[config.mk]
export PLATFORM = ihp-sg13g2
export DESIGN_NAME = pipeline_hazard_ctrl
export DESIGN_NICKNAME = d
export VERILOG_FILES = /design/src/rtl/pipeline_hazard_ctrl.sv
export SDC_FILE = /design/constraint.sdc
export NUM_CORES = 1
export LEC_CHECK = 0
export BUFFER_PORTS_ARGS = -buffer_cell sg13g2_buf_1
export CORE_MARGIN = 24
export CORE_UTILIZATION = 40
export CTS_CLUSTER_DIAMETER = 150
export CTS_CLUSTER_SIZE = 4
export DETAILED_ROUTE_END_ITERATION = 12
export PLACE_DENSITY = 0.67
export RECOVER_POWER = 100
export SKIP_CTS_REPAIR_TIMING = 1
export SYNTH_ARGS = -nofsm -noshare
export SYNTH_HDL_FRONTEND = slang
export SYNTH_SLANG_ARGS = --single-unit
[constraint.sdc]
create_clock -name clk -period 5.2 [get_ports clk]
set_clock_uncertainty 0.2 [all_clocks]
set_input_delay 1.3 -clock clk [delete_from_list [all_inputs] [get_ports clk]]
set_output_delay 1.3 -clock clk [all_outputs]
set_load 0.01 [all_outputs]
[src/rtl/pipeline_hazard_ctrl.sv]
// Pipeline sequencing controller: stage enables, flush/bubble for load-use,
// taken branches and data-memory waits, EX forwarding selects and perf counters.
module pipeline_hazard_ctrl #(
  parameter int MEM_TIMEOUT = 16,
  parameter int CNT_W       = 32
) (
  input  logic             clk,
  input  logic             reset_n,
  input  logic [4:0]       ID_Rs1,
  input  logic [4:0]       ID_Rs2,
  input  logic [4:0]       EX_Rs1,
  input  logic [4:0]       EX_Rs2,
  input  logic [4:0]       EX_Rd,
  input  logic             EX_mem_read,
  input  logic [4:0]       MEM_Rd,
  input  logic [4:0]       WB_Rd,
  input  logic             MEM_reg_write,
  input  logic             WB_reg_write,
  input  logic             branch_taken,
  input  logic             dmem_req,
  input  logic             dmem_ready,
  output logic             pc_en,
  output logic             if_id_en,
  output logic             id_ex_en,
  output logic             ex_mem_en,
  output logic             mem_wb_en,
  output logic             if_id_flush,
  output logic             id_ex_flush,
  output logic             mem_wb_bubble,
  output logic [1:0]       forward_a,
  output logic [1:0]       forward_b,
  output logic             mem_err,
  output logic [CNT_W-1:0] stall_cnt,
  output logic [CNT_W-1:0] flush_cnt
);

  typedef enum logic [1:0] {RUN, MEM_WAIT, ERROR} state_e;

  state_e           state_q, state_d;
  logic [7:0]       wait_q, wait_d;
  logic             err_q, err_d;
  logic [CNT_W-1:0] stall_q, flush_q;
  logic             mem_stall, halted, load_use;

  function automatic logic [1:0] fwd_sel(input logic [4:0] rs,
                                         input logic mem_w, input logic [4:0] mem_rd,
                                         input logic wb_w, input logic [4:0] wb_rd);
    if (mem_w && mem_rd != 5'd0 && mem_rd == rs)  return 2'b10;
    else if (wb_w && wb_rd != 5'd0 && wb_rd == rs) return 2'b01;
    else return 2'b00;
  endfunction

  assign load_use = EX_mem_read && (EX_Rd != 5'd0) && (EX_Rd == ID_Rs1 || EX_Rd == ID_Rs2);

  always_comb begin
    state_d   = state_q;
    wait_d    = wait_q;
    err_d     = err_q;
    mem_stall = 1'b0;
    halted    = 1'b0;
    case (state_q)
      RUN: begin
        if (dmem_req && !dmem_ready) begin
          mem_stall = 1'b1;
          state_d   = MEM_WAIT;
          wait_d    = 8'd1;
        end
      end
      MEM_WAIT: begin
        if (!dmem_ready) begin
          mem_stall = 1'b1;
          if (wait_q == 8'(MEM_TIMEOUT)) begin
            state_d = ERROR;
            err_d   = 1'b1;
          end else begin
            wait_d = wait_q + 8'd1;
          end
        end else begin
          state_d = RUN;
          wait_d  = 8'd0;
        end
      end
      ERROR: begin
        halted = 1'b1;
        err_d  = 1'b1;
      end
      default: state_d = RUN;
    endcase
  end

  // Hazard priority: halt > memory stall > branch flush > load-use stall.
  always_comb begin
    pc_en         = 1'b1;
    if_id_en      = 1'b1;
    id_ex_en      = 1'b1;
    ex_mem_en     = 1'b1;
    mem_wb_en     = 1'b1;
    if_id_flush   = 1'b0;
    id_ex_flush   = 1'b0;
    mem_wb_bubble = 1'b0;
    forward_a     = fwd_sel(EX_Rs1, MEM_reg_write, MEM_Rd, WB_reg_write, WB_Rd);
    forward_b     = fwd_sel(EX_Rs2, MEM_reg_write, MEM_Rd, WB_reg_write, WB_Rd);
    if (halted) begin
      {pc_en, if_id_en, id_ex_en, ex_mem_en, mem_wb_en} = 5'b00000;
    end else if (mem_stall) begin
      {pc_en, if_id_en, id_ex_en, ex_mem_en} = 4'b0000;
      mem_wb_bubble = 1'b1;
    end else if (branch_taken) begin
      if_id_flush = 1'b1;
      id_ex_flush = 1'b1;
    end else if (load_use) begin
      pc_en       = 1'b0;
      if_id_en    = 1'b0;
      id_ex_flush = 1'b1;
    end
    if (!reset_n) begin
      {pc_en, if_id_en, id_ex_en, ex_mem_en, mem_wb_en} = 5'b00000;
      {if_id_flush, id_ex_flush, mem_wb_bubble}         = 3'b000;
      forward_a = 2'b00;
      forward_b = 2'b00;
    end
  end

  always_ff @(posedge clk or negedge reset_n) begin
    if (!reset_n) begin
      state_q <= RUN;
      wait_q  <= 8'd0;
      err_q   <= 1'b0;
      stall_q <= '0;
      flush_q <= '0;
    end else begin
      state_q <= state_d;
      wait_q  <= wait_d;
      err_q   <= err_d;
      if (!halted && !pc_en && stall_q != '1) stall_q <= stall_q + 1'b1;
      if (if_id_flush && flush_q != '1)      flush_q <= flush_q + 1'b1;
    end
  end

  assign mem_err   = err_q;
  assign stall_cnt = stall_q;
  assign flush_cnt = flush_q;

endmodule
==> impl_results.md, run 1 <==
* Die area at about 0.034 sq mm
* Mapped Cells at 427
* Wire length of the first global-routing pass at around 25,000 um
* Cells on worst reg2reg path at 7
* PD cells at about 160 mW/mm^2
* Detailed Route Iter0 Violations at between 200 and 250
* RSZ-0062 raised after global routing: no
* Die height at 185 um
* CP max-delay cell: or4_1
* Worst path max stage delay at between 200 and 250 ps
* Clock sinks at 75
* CP delay by family, top: simple AND/OR/NAND/NOR gates
* Core box area at 0.0182 sq mm
* Max-fanout violation count at 1
* Inserted Clock Buffers at 17
* Cell mode on critical path: buf_1
* Remaining antenna violation count after routing at 0
* Drt drc at 0
* Number of port buffers at 119
* Power Total at about 1.4 mW
* Post-synth top area share at 0.487
* I/O pin count at 120
* Sequential share of the synthesized area at 0.487
* Worst hold start: flush_cnt[29]
* Final nets at ~610
* Worst Setup SP: reset_n
* Hold crit path type: flop to flop
* Hold Fails Final Rpt at 0
* Layout cell share with drive strength beyond 1 at 0.0316
* Root buf cell: buf_4
* Min cycle time layout at 3750 ps
* Synth Register Bits at 75
* Fillers at approximately 1,100
* Max clock buf depth at 2
* Min-Delay Path Depth at 1
* Vias/cell at 6.09
* Hpwl dp at 12,900 um
* TritonCTS clock tree: done
* Worst path depth at 6
* Slew HR at 0.803
* Via count at ~3,500
* Violated checks: max-fanout violations
* Initial Utilization at 0.416
* Largest net degree at the start of global routing at 17
* Synthesis Warnings at 1
* Final setup vio count at 0
* CP Launch Type: primary input
* Distinct cell type count after synthesis at 33
* Worst EP arrival at approximately 2300 ps
* Clk slew on worst S/H paths at 30 ps
* Commonest non-fill, non-tap cells in the layout: buf_1 (141), dfrbpq_1 (75), xnor2_1 (57), xor2_1 (36), nand2_1 (35)
* Site Rows at 35
* Crit. End Element: output port
* Worst-skew pair later-pin latency at 330 ps
* Status: complete, but fails checks
* Worst Tran Pin Value at around 490 ps
* Max Cap Violations at 0
* Maximum VDD drop at ~0.0014 V
* Gr usage total at 0.0641
* Largest cells by area after synthesis: dfrbpq_1 (49%), xnor2_1 (11%), xor2_1 (6.9%)
* Antenna Cells at 0
* Avg WL per Cell at 28.0 um
* Vias in the first global route at around 3,600
* Initial antenna violation count at 0
* Crit path required time at around 3700 ps
* Synth-to-Final Area Change at 15.7%
* CTS H-Tree Depth at 4
* Commonest non-fill, non-tap cell in the layout: buf_1
* DRT Wirelength at roughly 16,000 um
* Post-synth design cell area at around 0.0075 sq mm
* Tap cells at 0
* Die width at ~190 um
* Setup TNS at 0 ps
* Crit Path Max Fanout at 8
* First-pass DRT Iterations at 4
* GPL Wtd Cong at 0.504
* Area leader, netlist: dfrbpq_1
* Max-slew violation count at 0
* Fmax at between 200 and 300 MHz
* Worst reg2reg startpoint: state_q[1]
* Post-Syn Nets at between 400 and 500
* Leak at 628 nW
* Crit share post-route at 0.721
* Crit path kind: primary input to output port
* Buf/Inv on CP at 3
* Crit path cell chain: buf_1, buf_1, nand3_1, or4_1, nor4_1, buf_1
* Remaining Overflow, GRT at 0
* Syn avg cell area at 17.7 sq um
==> kinds of logic (layout without fill, tap and decap cells) <==
kind of cell / after synthesis / count (layout) / share of synthesized area
xor+xnor: 93 / 93 / 0.179
buf+inv: 38 / 180 / 0.0433
mux: 4 / 4 / 0.00986
flops: 75 / 75 / 0.487
simple gates: 196 / 196 / 0.254
compound gates: 21 / 21 / 0.0276
==> metal layers <==
layer   wire length [um]  GRT usage  share of wire  vias to the layer above
Metal1                 -          -              -                     1814
Metal3              6200     0.0906           0.39                       52
Metal2              9540      0.176           0.60                     1601
Metal5                 0          0              0                        -
Metal4               195   0.000131          0.012                        0
==> final timing paths <==
check | to | slack (ps)
min reg2reg | flush_cnt[29] | 90
min | flush_cnt[29] | 90
max in group asynchronous | stall_cnt[31] | 2810
max reg2reg | flush_cnt[26] | 2800
max | forward_a[0] | 1450
min in group asynchronous | wait_q[0] | 1050
==> final cells by class <==
class,count,area (sq um),area share
inverters,17,92.5,0.0106
flip-flops and latches,75,3670,0.421
repair buffers,141,1020,0.117
multi-input cells,314,3520,0.403
clock buffers,17,392,0.0449
clock inverters,5,27.2,0.00312
==> Yosys cell counts <==
master and instances:
mux2_1 3, nor3_1 12, nor4_2 1, nor2_1 20
nand2_1 35, nor2b_1 3, nor3_2 2, or4_1 5
a21oi_1 8, or2_1 5, xor2_1 36, nand3b_1 2
nor2_2 1, and2_1 10, a21o_1 2, xnor2_1 57
dfrbpq_1 75, buf_1 13, and4_1 8, a221oi_1 1
nand4_1 26, nand3_1 32, nor4_1 13, inv_1 17
a22oi_1 3, and3_1 16, buf_2 3, buf_8 1
buf_16 1, buf_4 3, o21ai_1 7, mux2_2 1
nand2b_1 5
==> registers in the layout, summed over array words and instances, names as in the netlist <==
name and cells:
stall_cnt 32, wait_q 8, mem_err 1, state_q 2, flush_cnt 32
==> through the flow <==
stage | cells | utilization | hold slack [ps] | worst slack [ps] | instance area, sq um
after detailed placement | 547 | 0.459 | 84.1 | 1440 | 8340
after floorplan | 427 | - | 89.8 | 1790 | 7550
after global placement | 547 | 0.459 | 78.4 | 1470 | 8340
after CTS | 569 | 0.482 | 93.3 | 1440 | 8760
after global routing | 569 | 0.481 | 109 | 1350 | 8730
final | 569 | 0.481 | 87.3 | 1450 | 8730
==> power breakdown <==
group          total (mW)  switching [mW]  internal, mW
sequential          0.884          0.0407         0.843
clock               0.393           0.158         0.234
combinational       0.133          0.0726        0.0600
No activity file was read; power rests on OpenSTA's default activity.
==> inputs of run 2 (changes only) <==
==> constraint.sdc (replaced) <==
create_clock -name clk -period 3.94 [get_ports clk]
set_clock_uncertainty 0.2 [all_clocks]
set_input_delay 0.985 -clock clk [delete_from_list [all_inputs] [get_ports clk]]
set_output_delay 0.985 -clock clk [all_outputs]
set_load 0.01 [all_outputs]
==> impl_results.md, run 2 (synthesis gave the netlist of run 1 again) <==
* Root buf cell: buf_4
* Number of port buffers at about 120
* Detailed Route Iter0 Violations at a little over 200
* Worst hold start: flush_cnt[29]
* Max clock buf depth at 2
* Metal4 WL post-DR at ~390 um
* Fillers at approximately 1,100
* Site Rows at 35
* Clock sinks at 75
* Vias/cell at around 6.1
* Clk slew on worst S/H paths at roughly 30 ps
* Crit path required time at around 2800 ps
* Hold Fails Final Rpt at 0
* Layout cell share with drive strength beyond 1 at 0.0316
* Hold crit path type: flop to flop
* Status: complete, but fails checks
* Maximum VDD drop at 0.00328 V
* Routed wl Metal3 at about 6100 um
* First-pass DRT Iterations at 5
* CP Launch Type: primary input
* Hpwl dp at 13,000 um
* Avg WL per Cell at 27.7 um
* Placed cell count at approximately 550
* Largest net degree at the start of global routing at 17
* Synth-to-Final Area Change at 15.8%
* Worst Tran Pin Value at between 400 and 500 ps
* Vias in the first global route at around 3,500
* Highest routed layer: Metal5
* Initial Utilization at 0.416
* Violated checks: max-fanout violations
* Max-slew violation count at 0
* Power Total at 1.85 mW
* Core box area at 0.0182 sq mm
* Max-fanout violation count at 1
* Die height at approximately 190 um
* I/O pin count at between 100 and 150
* Reg2reg setup slack at roughly 1600 ps
* Worst reg2reg startpoint: state_q[1]
* Die area at approximately 0.034 sq mm
* Worst reg2reg endpoint: flush_cnt[24]
* Commonest non-fill, non-tap cells in the layout: buf_1 (142), dfrbpq_1 (75), xnor2_1 (57), xor2_1 (36), nand2_1 (35)
* Antenna Cells at 0
* RSZ-0062 raised after global routing: no
* Max Cap Violations at 0
* Initial antenna violation count at 0
* Crit Path Max Fanout at 3
* Non-Filler Instances at between 500 and 600
* GPL Wtd Cong at roughly 0.51
* Final setup vio count at 0
* Min-Delay Path Depth at 1
* TritonCTS clock tree: done
* Die width at around 190 um
* Worst-skew pair later-pin latency at roughly 330 ps
* Inserted Clock Buffers at 17
* Commonest non-fill, non-tap cell in the layout: buf_1
* CTS H-Tree Depth at 4
* Setup TNS at 0 ps
* Crit. End Element: output port
* Slew HR at 0.807
* Crit path kind: primary input to output port
* Min cycle time layout at 3030 ps
* Via count at between 3,000 and 4,000
* Wire length of the first global-routing pass at 24,300 um
* Final nets at 610
* Tap cells at 0
* Metal2 WL at 9260 um
* Remaining antenna violation count after routing at 0
* PD cells at roughly 210 mW/mm^2
* Fmax at 330 MHz
* Drt drc at 0
* Leak at between 600 and 700 nW
* Gr usage total at 0.0632
* Worst EP arrival at 1840 ps
* DRT Wirelength at between 15,000 and 20,000 um
* Remaining Overflow, GRT at 0
* Crit share post-route at 0.768
* Hold Crit Endpoint: flush_cnt[29]
* Cells on worst reg2reg path at 7
run 2: cell types whose count changed in the layout (fill, tap and decap cells not counted), sizes merged:
| cell | delta |
|---|---|
| buf | +1 |
run 2: per-stage QoR:
| step | setup slack, ps | utilization | instance area (sq um) | hold slack, ps |
|---|---|---|---|---|
| 2_1_floorplan | 1160 | - | 7550 | 89.8 |
| 3_3_place_gp | 956 | 0.459 | 8340 | 79.8 |
| 3_5_place_dp | 918 | 0.459 | 8340 | 83.6 |
| 4_1_cts | 916 | 0.483 | 8760 | 92.2 |
| 5_1_grt | 825 | 0.481 | 8740 | 101 |
| 6_report | 913 | 0.481 | 8740 | 86.9 |
run 2: per-layer routing:
| layer | vias up | GRT usage |
|---|---|---|
| Metal1 | 1809 | - |
| Metal2 | 1568 | 0.173 |
| Metal3 | 70 | 0.0887 |
| Metal4 | 2 | 0.000920 |
| Metal5 | - | 0 |
run 2: critical path, cell delays in order:
cell	delay (ps)
buf_1	90
or4_1	220
o21ai_1	120
nor4_1	100
nor4_1	190
buf_1	140
run 2: final cells by class:
| class | instances | area (sq um) | area share |
|---|---|---|---|
| clock inverter | 5 | 27.2 | 0.00311 |
| sequential | 75 | 3670 | 0.420 |
| clock buffer | 17 | 392 | 0.0448 |
| timing repair buffer | 142 | 1030 | 0.118 |
| inverter | 17 | 92.5 | 0.0106 |
| multi-input combinational | 314 | 3520 | 0.403 |
run 2: worst max path at each step:
stage / from / end / slack [ps] / cells after the start
global placement: dmem_req / if_id_flush / 960 / 4
detailed placement: MEM_Rd[2] / forward_a[0] / 920 / 6
global route: EX_Rd[4] / if_id_en / 820 / 7
CTS: MEM_Rd[2] / forward_a[0] / 920 / 6
floorplan: EX_Rd[2] / pc_en / 1160 / 6
finish: MEM_Rd[2] / forward_a[0] / 910 / 6
run 2: report_power, final:
part / internal [mW] / switching, mW / total [mW]
Clock: 0.309 / 0.201 / 0.511
Combinational: 0.0795 / 0.0988 / 0.178
Sequential: 1.11 / 0.0522 / 1.17
Total: 1.50 / 0.352 / 1.85
==> inputs of run 3 (changes only) <==
==> constraint.sdc (replaced) <==
create_clock -name clk -period 3.05 [get_ports clk]
set_clock_uncertainty 0.2 [all_clocks]
set_input_delay 0.7625 -clock clk [delete_from_list [all_inputs] [get_ports clk]]
set_output_delay 0.7625 -clock clk [all_outputs]
set_load 0.01 [all_outputs]
==> impl_results.md, run 3 (synthesis gave the netlist of run 1 again) <==
* Power Total at between 2 and 2.5 mW
* Setup TNS at 0 ps
* PD cells at 274 mW/mm^2
* Core box area at approximately 0.018 sq mm
* Worst EP arrival at approximately 1700 ps
* Max-fanout violation count at 1
* Die width at about 190 um
* Commonest non-fill, non-tap cells in the layout: buf_1 (142), dfrbpq_1 (75), xnor2_1 (57), xor2_1 (36), nand2_1 (35)
* Inserted Clock Buffers at 17
* Slew HR at 0.827
* Layout cell share with drive strength beyond 1 at 0.0316
* Min-Delay Path Depth at 1
* Synth-to-Final Area Change at 15.7%
* Tap cells at 0
* Gr usage total at 0.0628
* Remaining antenna violation count after routing at 0
* Hold Fails Final Rpt at 0
* Remaining Overflow, GRT at 0
* Crit path required time at approximately 2100 ps
* Crit share post-route at 0.856
* Root buf cell: buf_4
* Max-slew violation count at 0
* Die area at ~0.034 sq mm
* Number of port buffers at ~120
* Vias in the first global route at around 3,500
* TritonCTS clock tree: done
* Violated checks: max-fanout violations
* Clk slew on worst S/H paths at approximately 30 ps
* Antenna Cells at 0
* Worst Tran Pin Value at around 430 ps
* Site Rows at 35
* Initial antenna violation count at 0
* Largest net degree at the start of global routing at 17
* Status: complete, but fails checks
* Pre-CTS setup slack at a little over 400 ps
* Leak at around 630 nW
* Clock sinks at 75
* First-pass DRT Iterations at 4
* Min cycle time layout at ~2600 ps
* CP Launch Type: primary input
* Die height at between 150 and 200 um
* Fmax at 383 MHz
* RSZ-0062 raised after global routing: no
* Final nets at 610
* GPL Wtd Cong at ~0.50
* Crit path kind: primary input to output port
* CTS H-Tree Depth at 4
* Wire length of the first global-routing pass at roughly 24,000 um
* Maximum VDD drop at ~0.0047 V
* Worst path max stage delay at between 200 and 250 ps
* Cells on worst reg2reg path at 8
* Avg WL per Cell at approximately 28 um
* Max Cap Violations at 0
* Crit. End Element: output port
* Worst-skew pair later-pin latency at between 300 and 400 ps
* Initial Utilization at 0.416
* Vias/cell at approximately 6.0
* Drt drc at 0
* Hpwl dp at around 13,000 um
* DRT Wirelength at ~16,000 um
* Via count at roughly 3,400
* Detailed Route Iter0 Violations at 200
* Commonest non-fill, non-tap cell in the layout: buf_1
* Max clock buf depth at 2
* Hold crit path type: flop to flop
* CP max-delay cell: or4_1
* Crit Path Max Fanout at 3
* Worst setup margin at 439 ps
* I/O pin count at 120
* Crit path cell chain: buf_1, or4_1, o21ai_1, nor4_1, nor4_1, buf_1
* Final setup vio count at 0
* Hold slack final at around 86 ps
-- run 3: cell count changes in the layout (fill, tap and decap cells not counted) --
cell    before  now
nor2_1      21   20
nor2_2       0    1
nor3_1      13   14
nor3_2       1    0
-- run 3: routing by layer --
layer | GRT usage | up-vias | wire, um
Metal1 | - | 1812 | -
Metal3 | 0.0873 | 71 | 6140
Metal5 | 0 | - | 0
Metal2 | 0.172 | 1545 | 9320
Metal4 | 0.00197 | 0 | 444
-- run 3: final cells by class --
type | instances | area, sq um
Fill cell | 1067 | 9430
Timing Repair Buffer | 142 | 1030
Clock inverter | 5 | 27.2
Sequential cell | 75 | 3670
Multi-Input combinational cell | 314 | 3520
Clock buffer | 17 | 392
Inverter | 17 | 92.5
-- run 3: path summary, 6_finish.rpt --
kind / startpoint / end / slack (ps)
min: flush_cnt[10] / flush_cnt[10] / 90
min in group asynchronous: reset_n / state_q[1] / 570
max in group asynchronous: reset_n / stall_cnt[25] / 970
max reg2reg: stall_cnt[2] / stall_cnt[3] / 900
max: MEM_Rd[2] / forward_a[0] / 440
min reg2reg: flush_cnt[10] / flush_cnt[10] / 90
-- run 3: stage by stage --
stage          instance area [sq um]  instances   util
6_report                        8740        570  0.481
5_1_grt                         8740        570  0.481
4_1_cts                         8760        570  0.483
3_5_place_dp                    8340        548  0.459
3_3_place_gp                    8340        548  0.459
2_1_floorplan                   7550        427      -
-- run 3: critical path: cells and delay by family --
family                 cells  cell delay (ps)
AO/OA/AOI/OAI              1              130
buffers and inverters      2              250
AND/OR/NAND/NOR            3              510
-- run 3: where the power goes --
part	switching [mW]	total [mW]	internal, mW
Sequential	0.0732	1.51	1.44
Clock	0.261	0.661	0.399
Combinational	0.122	0.225	0.102
